### config.mk
export PLATFORM = asap7
export DESIGN_NAME = stim_gen_nx1
export DESIGN_NICKNAME = d
export VERILOG_FILES = /design/src/rtl/stim_gen_pkg.sv /design/src/rtl/stim_gen_ch.sv /design/src/rtl/stim_gen_nx1.sv
export SDC_FILE = /design/constraint.sdc
export NUM_CORES = 1
export LEC_CHECK = 0
export ABC_CLOCK_PERIOD_IN_PS = 395
export BUFFER_PORTS_ARGS = -buffer_cell BUFx2_ASAP7_75t_R
export CORE_MARGIN = 0.5
export CORE_UTILIZATION = 55
export CORNER = TC
export CTS_BUF_LIST = BUFx4_ASAP7_75t_R BUFx8_ASAP7_75t_R BUFx16f_ASAP7_75t_R
export DETAILED_ROUTE_END_ITERATION = 6
export PLACE_DENSITY = 0.76
export SYNTH_ARGS = -nofsm -noshare
export SYNTH_HDL_FRONTEND = slang
export SYNTH_HIERARCHICAL = 1
export SYNTH_MINIMUM_KEEP_SIZE = 0
export SYNTH_SLANG_ARGS = --single-unit
### constraint.sdc
# times in ps, capacitances in fF
create_clock -name clk_i -period 395 [get_ports clk_i]
set_clock_uncertainty 20 [all_clocks]
set_input_delay 79 -clock clk_i [delete_from_list [all_inputs] [get_ports clk_i]]
set_output_delay 79 -clock clk_i [all_outputs]
set_load 10 [all_outputs]
### src/rtl/stim_gen_pkg.sv
// Shared types and constants for the N-channel write-stimulus generator.
package stim_gen_pkg;

    typedef enum logic [1:0] {
        IDLE   = 2'd0,
        ACTIVE = 2'd1,
        DONE   = 2'd2
    } ch_state_t;

    localparam logic [1:0] MODE_SINGLE = 2'd0;
    localparam logic [1:0] MODE_BURST  = 2'd1;
    localparam logic [1:0] MODE_CONT   = 2'd2;
    localparam logic [1:0] MODE_OFF    = 2'd3;

    // Modes that run a bounded pulse count and can therefore report completion.
    function automatic logic is_finite_mode(input logic [1:0] mode);
        return (mode == MODE_SINGLE) || (mode == MODE_BURST);
    endfunction

endpackage

### src/rtl/stim_gen_ch.sv
// One stimulus channel: counting data, armed resync pair, pulse FSM and pulse counter.
module stim_gen_ch
    import stim_gen_pkg::*;
#(
    parameter int DW      = 8,
    parameter int BURST_W = 8
) (
    input  logic               clk_i,
    input  logic               reset_n,
    input  logic               freeze,
    input  logic               tick,
    input  logic               armed,
    input  logic [1:0]         cfg_mode,
    input  logic [BURST_W-1:0] cfg_burst,
    output logic               wen,
    output logic [DW-1:0]      data,
    output logic               fin
);

    localparam logic [BURST_W-1:0] REM_ONE  = BURST_W'(1);
    localparam logic [BURST_W-1:0] REM_ZERO = BURST_W'(0);

    ch_state_t          state_r;
    logic [1:0]         mode_r;
    logic [BURST_W-1:0] rem_r;
    logic [DW-1:0]      data_r;
    logic               s1_r;
    logic               s2_r;
    logic               wen_r;
    logic               trig_s;

    assign trig_s = s1_r & ~s2_r;

    // Channel state: everything moves only on unfrozen ticks; wen is a one-cycle strobe.
    always_ff @(posedge clk_i or negedge reset_n) begin
        if (!reset_n) begin
            state_r <= IDLE;
            mode_r  <= MODE_SINGLE;
            rem_r   <= REM_ZERO;
            data_r  <= '0;
            s1_r    <= 1'b0;
            s2_r    <= 1'b0;
            wen_r   <= 1'b0;
        end else if (freeze) begin
            wen_r <= 1'b0;
        end else begin
            wen_r <= 1'b0;
            if (tick) begin
                data_r <= data_r + DW'(1);
                s1_r   <= armed;
                s2_r   <= s1_r;
                case (state_r)
                    IDLE: begin
                        if (trig_s && (cfg_mode != MODE_OFF)) begin
                            state_r <= ACTIVE;
                            mode_r  <= cfg_mode;
                            if ((cfg_mode == MODE_SINGLE) || (cfg_burst == REM_ZERO)) begin
                                rem_r <= REM_ONE;
                            end else begin
                                rem_r <= cfg_burst;
                            end
                        end
                    end
                    ACTIVE: begin
                        // Continuous runs until the resynced arm drops; no pulse on exit.
                        if (mode_r == MODE_CONT) begin
                            if (!s2_r) begin
                                state_r <= IDLE;
                            end else begin
                                wen_r <= 1'b1;
                            end
                        end else begin
                            wen_r <= 1'b1;
                            rem_r <= rem_r - REM_ONE;
                            if (rem_r == REM_ONE) begin
                                state_r <= DONE;
                            end
                        end
                    end
                    DONE: begin
                        if (!s2_r) begin
                            state_r <= IDLE;
                        end
                    end
                    default: begin
                        state_r <= IDLE;
                    end
                endcase
            end
        end
    end

    assign wen  = wen_r;
    assign data = data_r;
    assign fin  = (state_r == DONE) && is_finite_mode(mode_r);

endmodule

### src/rtl/stim_gen_nx1.sv
// N-channel write-stimulus generator: start-delay counter, per-channel generators,
// read-enable loop and completion flag, all in the single clk_i domain.
module stim_gen_nx1
    import stim_gen_pkg::*;
#(
    parameter int NCH     = 9,
    parameter int DW      = 8,
    parameter int CNT_W   = 16,
    parameter int BURST_W = 8
) (
    input  logic               clk_i,
    input  logic               reset_n,
    input  logic               freeze,
    input  logic [NCH-1:0]     ch_tick,
    input  logic               rd_tick,
    input  logic [CNT_W-1:0]   cfg_start,
    input  logic [1:0]         cfg_mode,
    input  logic [BURST_W-1:0] cfg_burst,
    input  logic               valid,
    output logic [NCH-1:0]     wen,
    output logic [NCH*DW-1:0]  data,
    output logic               ren,
    output logic               armed,
    output logic               done
);

    localparam logic [CNT_W-1:0] CYC_MAX = {CNT_W{1'b1}};

    logic [CNT_W-1:0] cyc_r;
    logic             armed_r;
    logic             ren_r;
    logic             done_r;
    logic [NCH-1:0]   fin_s;

    // Start-delay counter (saturating), armed compare, read-enable loop and done flag.
    always_ff @(posedge clk_i or negedge reset_n) begin
        if (!reset_n) begin
            cyc_r   <= '0;
            armed_r <= 1'b0;
            ren_r   <= 1'b0;
            done_r  <= 1'b0;
        end else if (freeze) begin
            cyc_r   <= cyc_r;
            armed_r <= armed_r;
            ren_r   <= ren_r;
            done_r  <= done_r;
        end else begin
            if (cyc_r != CYC_MAX) begin
                cyc_r <= cyc_r + CNT_W'(1);
            end
            armed_r <= (cyc_r > cfg_start);
            if (rd_tick) begin
                ren_r <= valid;
            end
            done_r <= &fin_s;
        end
    end

    for (genvar k = 0; k < NCH; k++) begin : g_ch
        stim_gen_ch #(
            .DW      (DW),
            .BURST_W (BURST_W)
        ) u_ch (
            .clk_i     (clk_i),
            .reset_n   (reset_n),
            .freeze    (freeze),
            .tick      (ch_tick[k]),
            .armed     (armed_r),
            .cfg_mode  (cfg_mode),
            .cfg_burst (cfg_burst),
            .wen       (wen[k]),
            .data      (data[k*DW +: DW]),
            .fin       (fin_s[k])
        );
    end

    assign armed = armed_r;
    assign ren   = ren_r;
    assign done  = done_r;

endmodule
==> results.cfg, run 1 <==
[outcome]
status = finished, final reports clean

[die]
io_pins = 124
start_util_pct = 55.84
core-area_um2 = 370.6
die-width_um = 20.40
rows = 71
die_area_um2 = 416.0
die_y_um = 20.40

[timing]
period_needed_ps = 345.7
fmax_ghz = 2.893
slew_headroom_pct = 59.77
hold_viol = 0
slew_viol_final = 0
fin_setup_tns_ps = 0
period_share_pct = 87.51
worst_pin_slew_ps = 128.7
rsz0062_at_grt = false
setup_viol = 0

[clock_tree]
clk_path_buf_depth = 3
cts_setup_buffers = 0
holdBufCountCts = 16
clk_pin_slew_ps = 17
root_buffer = BUFx4
clk_latency_ps = 103
cts_tree = done
cts_buffers = 29
htreeDepth = 1
cts.sinks = 226

[synth]
ys_seq_area_share_pct = 41.40
async_flop_share_pct = 100.0
syn-cell-area_um2 = 206.9
yosysWarnings = 41
avgSynthCellArea_um2 = 0.1491
synthFlopType = DFFASRHQNx1
ys_types = 44
ys_seq_elements = 226
synthCells = 1388

[job]
cap_violations = 0

[setup_path]
cp.required_ps = 296
slowest_delay_ps = 76
critPathKind = reg2out
worst_path_max_delay_cell = DFFASRHQNx1
critPathCaptureType = output pin
crit_fanout = 5
cp.arrival_ps = 247
cp-start-kind = flop
path_cells = INVx1, BUFx2

[route]
wirelength_mm = 4.336
via_per_inst = 8.073
wl_per_cell_um = 2.251
drt.antenna.violating_nets = 0
drc = 0
drt_iter0_drc = 466
first_pass_iters = 4
routed-via-count = 15550

[placement]
hpwl_mm = 2.995
place.gp.congestion = 0.5921
port-buffer-count = 123
dpl_cell_area_um2 = 228.2

[global_routing]
grt_max_degree = 71
grt.overflow.total = 0
grt_usage_pct = 12.53
grt_pass1_vias = 13780
grt_pass1_wl_mm = 6.895

[layout]
syn_to_final_growth_pct = 14.44
drive_gt1_share_pct = 30.61
antennaDiodeCount = 0
final_nets = 1805
fillers = 1986
layout_common_cells = 226 x DFFASRHQNx1, 226 x TIEHIx1, 173 x INVx1, 139 x BUFx2, 80 x OR3x1
postLayoutCellArea_um2 = 236.8

[pwr]
seqPwrFrac_pct = 39.2
p_sw_mw = 1.324
swShare_pct = 42.84
power_leakage_nw = 166.2
comb_power_share_pct = 42.7
clock_power_share_pct = 18.1
powerDensity_mw_per_mm2 = 13050
p_int_mw = 1.767
peakVddDrop_v = 0.003990

[worst_hold_path]
hold_class = in2reg
worst max-delay path, delay by kind of cell, from the launching register on:
kind / cells / cell delay, ps
DFF: 1 / 76
buffers and inverters: 2 / 67
cell families (layout without fill, tap and decap cells):
family | count (synthesis) | in the layout | share of synthesized area [%]
other | 10 | 226 | 0.2114
AND/OR/NAND/NOR | 462 | 462 | 21.18
flip-flops | 226 | 226 | 41.40
buffers and inverters | 245 | 425 | 6.743
AO/OA/AOI/OAI | 361 | 361 | 23.86
XOR/XNOR | 82 | 82 | 6.475
adder cells (fa/ha/maj) | 2 | 2 | 0.1268
routing by layer:
layer | GRT usage [%] | up-vias | wire length [um]
M4 | 2.272 | 153 | 542
M3 | 25.08 | 1232 | 2136
M7 | 0 | - | 0
M6 | 0 | 0 | 0
M5 | 2.222 | 0 | 108
M1 | - | 5593 | -
M2 | 32.06 | 8571 | 1548
sequential cells by signal, summed over array words and instances (netlist names):
name	cells
g_ch.u_ch/data	72
cyc_r	16
g_ch.u_ch/wen	9
armed	1
g_ch.u_ch/mode_r	18
ren	1
g_ch.u_ch/state_r	18
g_ch.u_ch/rem_r	72
done	1
g_ch.u_ch/s2_r	9
g_ch.u_ch/s1_r	9
power by group through the flow:
stage          combinational, mW  clock, mW  sequential (mW)
2_1_floorplan               1.14          0             1.15
3_3_place_gp                1.30          0             1.21
3_5_place_dp                1.31          0             1.22
4_1_cts                     1.32      0.564             1.21
5_1_grt                     1.37      0.590             1.23
6_report                    1.32      0.559             1.21
Yosys cell counts, types with 20 or more instances:
| cell | number | area, um^2 |
|---|---|---|
| OR4x1 | 50 | 5.103 |
| AND5x1 | 27 | 3.149 |
| AOI22x1 | 33 | 4.811 |
| OR5x1 | 31 | 3.616 |
| AND3x1 | 68 | 5.949 |
| AOI21x1 | 33 | 3.849 |
| OA21x2 | 47 | 4.797 |
| AOI221x1 | 25 | 5.103 |
| OAI22x1 | 53 | 7.727 |
| INVx1 | 173 | 7.567 |
| BUFx2 | 23 | 1.677 |
| XNOR2x2 | 50 | 8.019 |
| DFFASRHQNx1 | 226 | 85.67 |
| INVx2 | 25 | 1.458 |
| NAND2x1 | 79 | 6.911 |
| AO21x1 | 33 | 2.887 |
| AND2x2 | 57 | 4.986 |
| OR2x2 | 22 | 1.925 |
| OAI21x1 | 20 | 2.333 |
| OR3x1 | 80 | 6.998 |
| AND4x1 | 40 | 4.082 |
| OA211x2 | 45 | 5.249 |
| OA221x2 | 24 | 5.599 |
through the flow:
step | hold slack, ps | utilization (%) | setup WS (ps) | power, mW | instances
CTS | 1.570 | 63.86 | 47.40 | 3.091 | 1924
floorplan | 36.78 | - | 65.08 | 2.296 | 1604
finish | 9.071 | 63.90 | 49.32 | 3.091 | 1926
detailed placement | 39.01 | 61.59 | 31.35 | 2.532 | 1858
global placement | 38.77 | 61.59 | 33.66 | 2.515 | 1858
global route | 3.099 | 63.90 | 38.05 | 3.186 | 1926
worst paths after layout:
kind | start | endpoint | slack (ps) | depth (start not counted)
setup / recovery | g_ch[4].u_ch/data[3]$_DFFE_PN0P_ | data[35] | 49 | 2
hold / removal | ch_tick[6] | g_ch[6].u_ch/s1_r$_DFFE_PN0P_ | 9 | 4
setup reg to reg | cyc_r[4]$_DFFE_PN0P_ | cyc_r[15]$_DFFE_PN0P_ | 51 | 5
hold reg to reg | g_ch[6].u_ch/rem_r[4]$_DFFE_PN0P_ | g_ch[6].u_ch/rem_r[4]$_DFFE_PN0P_ | 40 | 1
max in group asynchronous | reset_n | g_ch[3].u_ch/mode_r[1]$_DFFE_PN0P_ | 284 | 4
min in group asynchronous | reset_n | g_ch[2].u_ch/data[7]$_DFFE_PN0P_ | 16 | 4
layout make-up:
cell class	count	area [um^2]	share of cell area, %
Clock buffer	42	6.401	2.703
Clock inverter	8	0.7727	0.3263
Inverter	199	9.098	3.842
Multi-Input combinational cell	907	106.9	45.13
Sequential cell	226	85.67	36.18
Tap cell	142	4.141	1.748
Tie cell	226	9.885	4.174
Timing Repair Buffer	176	13.98	5.904
(Power assumes the default switching activity.)
==> run 2: changes to the inputs <==
Settings changed: PLACE_DENSITY 0.76 to 0.8.
==> results.cfg, run 2 (same netlist as run 1, synthesis figures left out) <==
[outcome]
status = finished, final reports clean

[clock_tree]
cts_setup_buffers = 0
clk_path_buf_depth = 3
cts_buffers = 30
htreeDepth = 1
root_buffer = BUFx4
clk_latency_ps = 104
clk_pin_slew_ps = 15
cts_tree = done
cts.sinks = 226

[layout]
postLayoutCellArea_um2 = 236.7
final_nets = 1806
layout_common_cells = 226 x DFFASRHQNx1, 226 x TIEHIx1, 173 x INVx1, 143 x BUFx2, 80 x OR3x1
finalNonFillerCells = 1923
drive_gt1_share_pct = 30.49
syn_to_final_growth_pct = 14.39
antennaDiodeCount = 0

[pwr]
powerDensity_mw_per_mm2 = 13130
seqPwrFrac_pct = 39.0
power_leakage_nw = 166.5
p_sw_mw = 1.320
swShare_pct = 42.49
comb_power_share_pct = 42.5
power_mw = 3.107
peakVddDrop_v = 0.004580
clock_power_share_pct = 18.5
p_int_mw = 1.787

[setup_path]
r2r_setup_slack_ps = 57
critPathCapture = data[51]
cp-start-kind = flop
cp.arrival_ps = 246
reg2reg_to = cyc_r[15]$_DFFE_PN0P_
crit_fanout = 5
critPathKind = reg2out
critPathCaptureType = output pin
r2r_cells = 5
r2r_start = cyc_r[3]$_DFFE_PN0P_
startpoint = g_ch[6].u_ch/data[3]$_DFFE_PN0P_
cp.required_ps = 296

[route]
drt.antenna.violating_nets = 0
first_pass_iters = 4
drc = 0
wl_per_cell_um = 2.274
routed-via-count = 15610
via_per_inst = 8.116
wirelength_mm = 4.372
drt_iter0_drc = 414

[global_routing]
grt_max_degree = 55
grt_pass1_wl_mm = 6.988
grt_pass1_vias = 14330
grt.overflow.total = 0
grt_usage_pct = 12.65

[placement]
hpwl_mm = 3.075
dp_cells = 1855
dpl_cell_area_um2 = 228.1
port-buffer-count = 123
place.gp.congestion = 0.5935

[die]
die_y_um = 20.40
die-width_um = 20.40
io_pins = 124
rows = 71
die_area_um2 = 416.0
start_util_pct = 55.84
core-area_um2 = 370.6

[timing]
setup_viol = 0
slew_headroom_pct = 19.67
period_share_pct = 87.45
period_needed_ps = 345.4
fmax_ghz = 2.895
whs_ps = 8.654
fin_setup_tns_ps = 0
rsz0062_at_grt = false
hold_viol = 0
worst_pin_slew_ps = 257.0
slew_viol_final = 0

[worst_hold_path]
hold_class = in2reg
whs_path_depth = 4

[job]
cap_violations = 0
## run 2: cell types whose count changed in the layout (fill, tap and decap cells not counted), moves of 2 or more
cell    delta
BUFx6f     +2
BUFx3      -5
BUFx2      +4
INVx2      -2
BUFx8      +4
BUFx4      -4
## run 2: final cells by class
| type | count | area (um^2) |
|---|---|---|
| clock buffer | 43 | 6.867 |
| clock inverter | 4 | 0.2333 |
| fill | 1943 | 133.9 |
| inverter | 199 | 9.098 |
| multi-input combinational | 907 | 106.9 |
| sequential | 226 | 85.67 |
| tap | 142 | 4.141 |
| tie | 226 | 9.885 |
| timing repair buffer | 176 | 13.95 |
## run 2: how the worst min path moves through the flow
| stage | start | endpoint | slack (ps) |
|---|---|---|---|
| after floorplan | g_ch[0].u_ch/rem_r[4]$_DFFE_PN0P_ | g_ch[0].u_ch/rem_r[4]$_DFFE_PN0P_ | 37 |
| after global placement | g_ch[0].u_ch/rem_r[4]$_DFFE_PN0P_ | g_ch[0].u_ch/rem_r[4]$_DFFE_PN0P_ | 39 |
| after detailed placement | g_ch[3].u_ch/rem_r[4]$_DFFE_PN0P_ | g_ch[3].u_ch/rem_r[4]$_DFFE_PN0P_ | 40 |
| after CTS | cfg_start[8] | armed$_DFFE_PN0N_ | 0.3 |
| after global routing | ch_tick[6] | g_ch[6].u_ch/s1_r$_DFFE_PN0P_ | 0.2 |
| final | ch_tick[6] | g_ch[6].u_ch/s1_r$_DFFE_PN0P_ | 9 |
## run 2: per-layer routing
layer	track usage, %	part of all wire [%]	vias to the layer above	wire, um
M7	0	0	-	0
M6	0	0	0	0
M5	2.566	2.7	0	118
M4	2.660	13	141	562
M3	26.67	51	1240	2239
M2	30.01	33	8637	1453
M1	-	-	5589	-
## run 2: per-stage QoR
stage | utilization, % | setup WS, ps
6_report | 63.88 | 49.59
2_1_floorplan | - | 65.08
3_5_place_dp | 61.55 | 46.39
5_1_grt | 63.88 | 33.65
4_1_cts | 63.78 | 44.55
3_3_place_gp | 61.55 | 48.44
## run 2: power groups by stage
stage,Clock [mW],Sequential (mW),Combinational (mW)
6_report,0.576,1.21,1.32
5_1_grt,0.607,1.23,1.37
4_1_cts,0.582,1.21,1.32
3_5_place_dp,0,1.22,1.32
3_3_place_gp,0,1.21,1.30
2_1_floorplan,0,1.15,1.14
## run 2: critical path, cell delays in order, from the launching register on
cell and delay [ps]:
DFFASRHQNx1 77, INVx1 23, BUFx2 42
## run 2: timing repair
| action | 4_1_cts | 5_1_grt |
|---|---|---|
| hold buffers | 16 | 5 |
| resized for setup | 0 | 0 |
| endpoints found under the hold margin | 82 | 6 |
==> run 3: changes to the inputs <==
Settings changed: CELL_PAD_IN_SITES_DETAIL_PLACEMENT from default to 1, CELL_PAD_IN_SITES_GLOBAL_PLACEMENT from default to 1, CORE_UTILIZATION 55 to 50, GPL_TIMING_DRIVEN from default to 0, PLACE_DENSITY 0.8 to 0.87.
==> results.cfg, run 3 (same netlist as run 1, synthesis figures left out) <==
[pwr]
powerDensity_mw_per_mm2 = 13120
power_mw = 3.147
peakVddDrop_v = 0.005011
power_leakage_nw = 173.2

[global_routing]
grt.overflow.total = 0
grt_usage_pct = 12.24
grt_pass1_wl_mm = 7.454
grt_max_degree = 65
grt_pass1_vias = 14580

[clock_tree]
cts.sinks = 226
cts_buffers = 29
htreeDepth = 1
root_buffer = BUFx4
clk_pin_slew_ps = 16
clk_latency_ps = 104
clk_path_buf_depth = 3
cts_tree = done

[die]
rows = 75
die_y_um = 21.34
die-width_um = 21.34
core-area_um2 = 410.1
start_util_pct = 50.46
io_pins = 124
die_area_um2 = 455.5

[layout]
antennaDiodeCount = 0
syn_to_final_growth_pct = 15.88
fillers = 2870
final_nets = 1817
layout_common_cells = 226 x DFFASRHQNx1, 226 x TIEHIx1, 172 x INVx1, 161 x BUFx2, 80 x OR3x1
regArea_um2 = 85.67
drive_gt1_share_pct = 31.20
multi_input_area_um2 = 106.9
finalNonFillerCells = 1948

[setup_path]
cpLargestDelayFamily = buffers and inverters
critPathKind = reg2out
worst_path_max_delay_cell = DFFASRHQNx1
slowest_delay_ps = 65
path_cells = INVx2, BUFx2
critPathCaptureType = output pin
critPathBufInv = 2
cp-start-kind = flop
crit_fanout = 10
cp.arrival_ps = 264
cp.required_ps = 296

[timing]
fin_setup_tns_ps = 0
whs_ps = 6.262
slew_viol_final = 0
hold_viol = 0
setup_viol = 0
worst_pin_slew_ps = 277.6
rsz0062_at_grt = false
setup_ws_ps = 31.84
period_share_pct = 91.94
period_needed_ps = 363.2
slew_headroom_pct = 13.26
fmax_ghz = 2.754

[outcome]
status = finished, final reports clean

[route]
routed-wl-m4_um = 442
wl_per_cell_um = 2.393
drt_iter0_drc = 329
wl_m3_mm = 2.437
drt.antenna.violating_nets = 0
wirelength_mm = 4.661
wl_m2_mm = 1.687
routed-via-count = 15640
drc = 0
first_pass_iters = 4
via_per_inst = 8.028

[placement]
place.gp.congestion = 0.5923
dp_cells = 1880
place_worst_setup_slack_ps = -55.42
hpwl_mm = 3.191
port-buffer-count = 123

[worst_hold_path]
hold_class = in2async

[job]
cap_violations = 0
run 3: cell count changes in the layout (fill, tap and decap cells not counted), sizes merged:
cell,change
BUF,+17
run 3: layout make-up:
type	count	share of cell area, %
plain buffers	46	2.025
clock buffers	48	3.016
clock inverters	4	0.1034
inverters	199	3.800
multi-input cells	907	44.57
flip-flops and latches	226	35.73
well taps	150	1.824
tie cells	226	4.122
repair buffers	142	4.815
run 3: final timing paths:
kind	slack, ps	cells past startpoint	to	startpoint
min reg2reg	40	1	g_ch[1].u_ch/rem_r[4]$_DFFE_PN0P_	g_ch[1].u_ch/rem_r[4]$_DFFE_PN0P_
max	32	2	armed	armed$_DFFE_PN0N_
max in group asynchronous	229	4	g_ch[2].u_ch/mode_r[0]$_DFFE_PN0P_	reset_n
max reg2reg	47	6	cyc_r[10]$_DFFE_PN0P_	cyc_r[2]$_DFFE_PN0P_
min in group clk_i	8	4	g_ch[0].u_ch/s1_r$_DFFE_PN0P_	ch_tick[0]
min	6	4	g_ch[1].u_ch/data[4]$_DFFE_PN0P_	reset_n
run 3: metal layers:
metal / vias to the layer above / GRT usage [%] / part of all wire (%)
M1: 5615 / - / -
M2: 8974 / 29.25 / 36
M3: 931 / 26.37 / 52
M4: 119 / 2.073 / 9.5
M5: 0 / 1.918 / 2.0
M6: 0 / 0 / 0
M7: - / 0 / 0
run 3: what timing repair did:
item	in CTS	in global routing
gates resized for setup	1	0
setup endpoints to repair	1	0
setup buffers	0	0
hold buffers	16	0
hold endpoints to repair	81	0
run 3: metrics by stage:
step,instance area (um^2),util [%]
after floorplan,216.4,-
after global placement,229.7,56.02
after detailed placement,231.1,56.37
after CTS,239.8,58.48
after global routing,239.8,58.48
final,239.8,58.48
run 3: where the power goes:
group          switching [mW]  internal, mW  leakage (nW)
Combinational           0.837         0.533           124
Sequential              0.249         0.935          39.4
Clock                   0.247         0.345          9.78
Total                    1.33          1.81           173
run 3: worst reg2reg max path: stages (launching register included):
cell and delay, ps:
DFFASRHQNx1 56, BUFx3 28, OR5x1 64, OR5x1 55, OAI21x1 42, OR5x1 42, XOR2x2 23
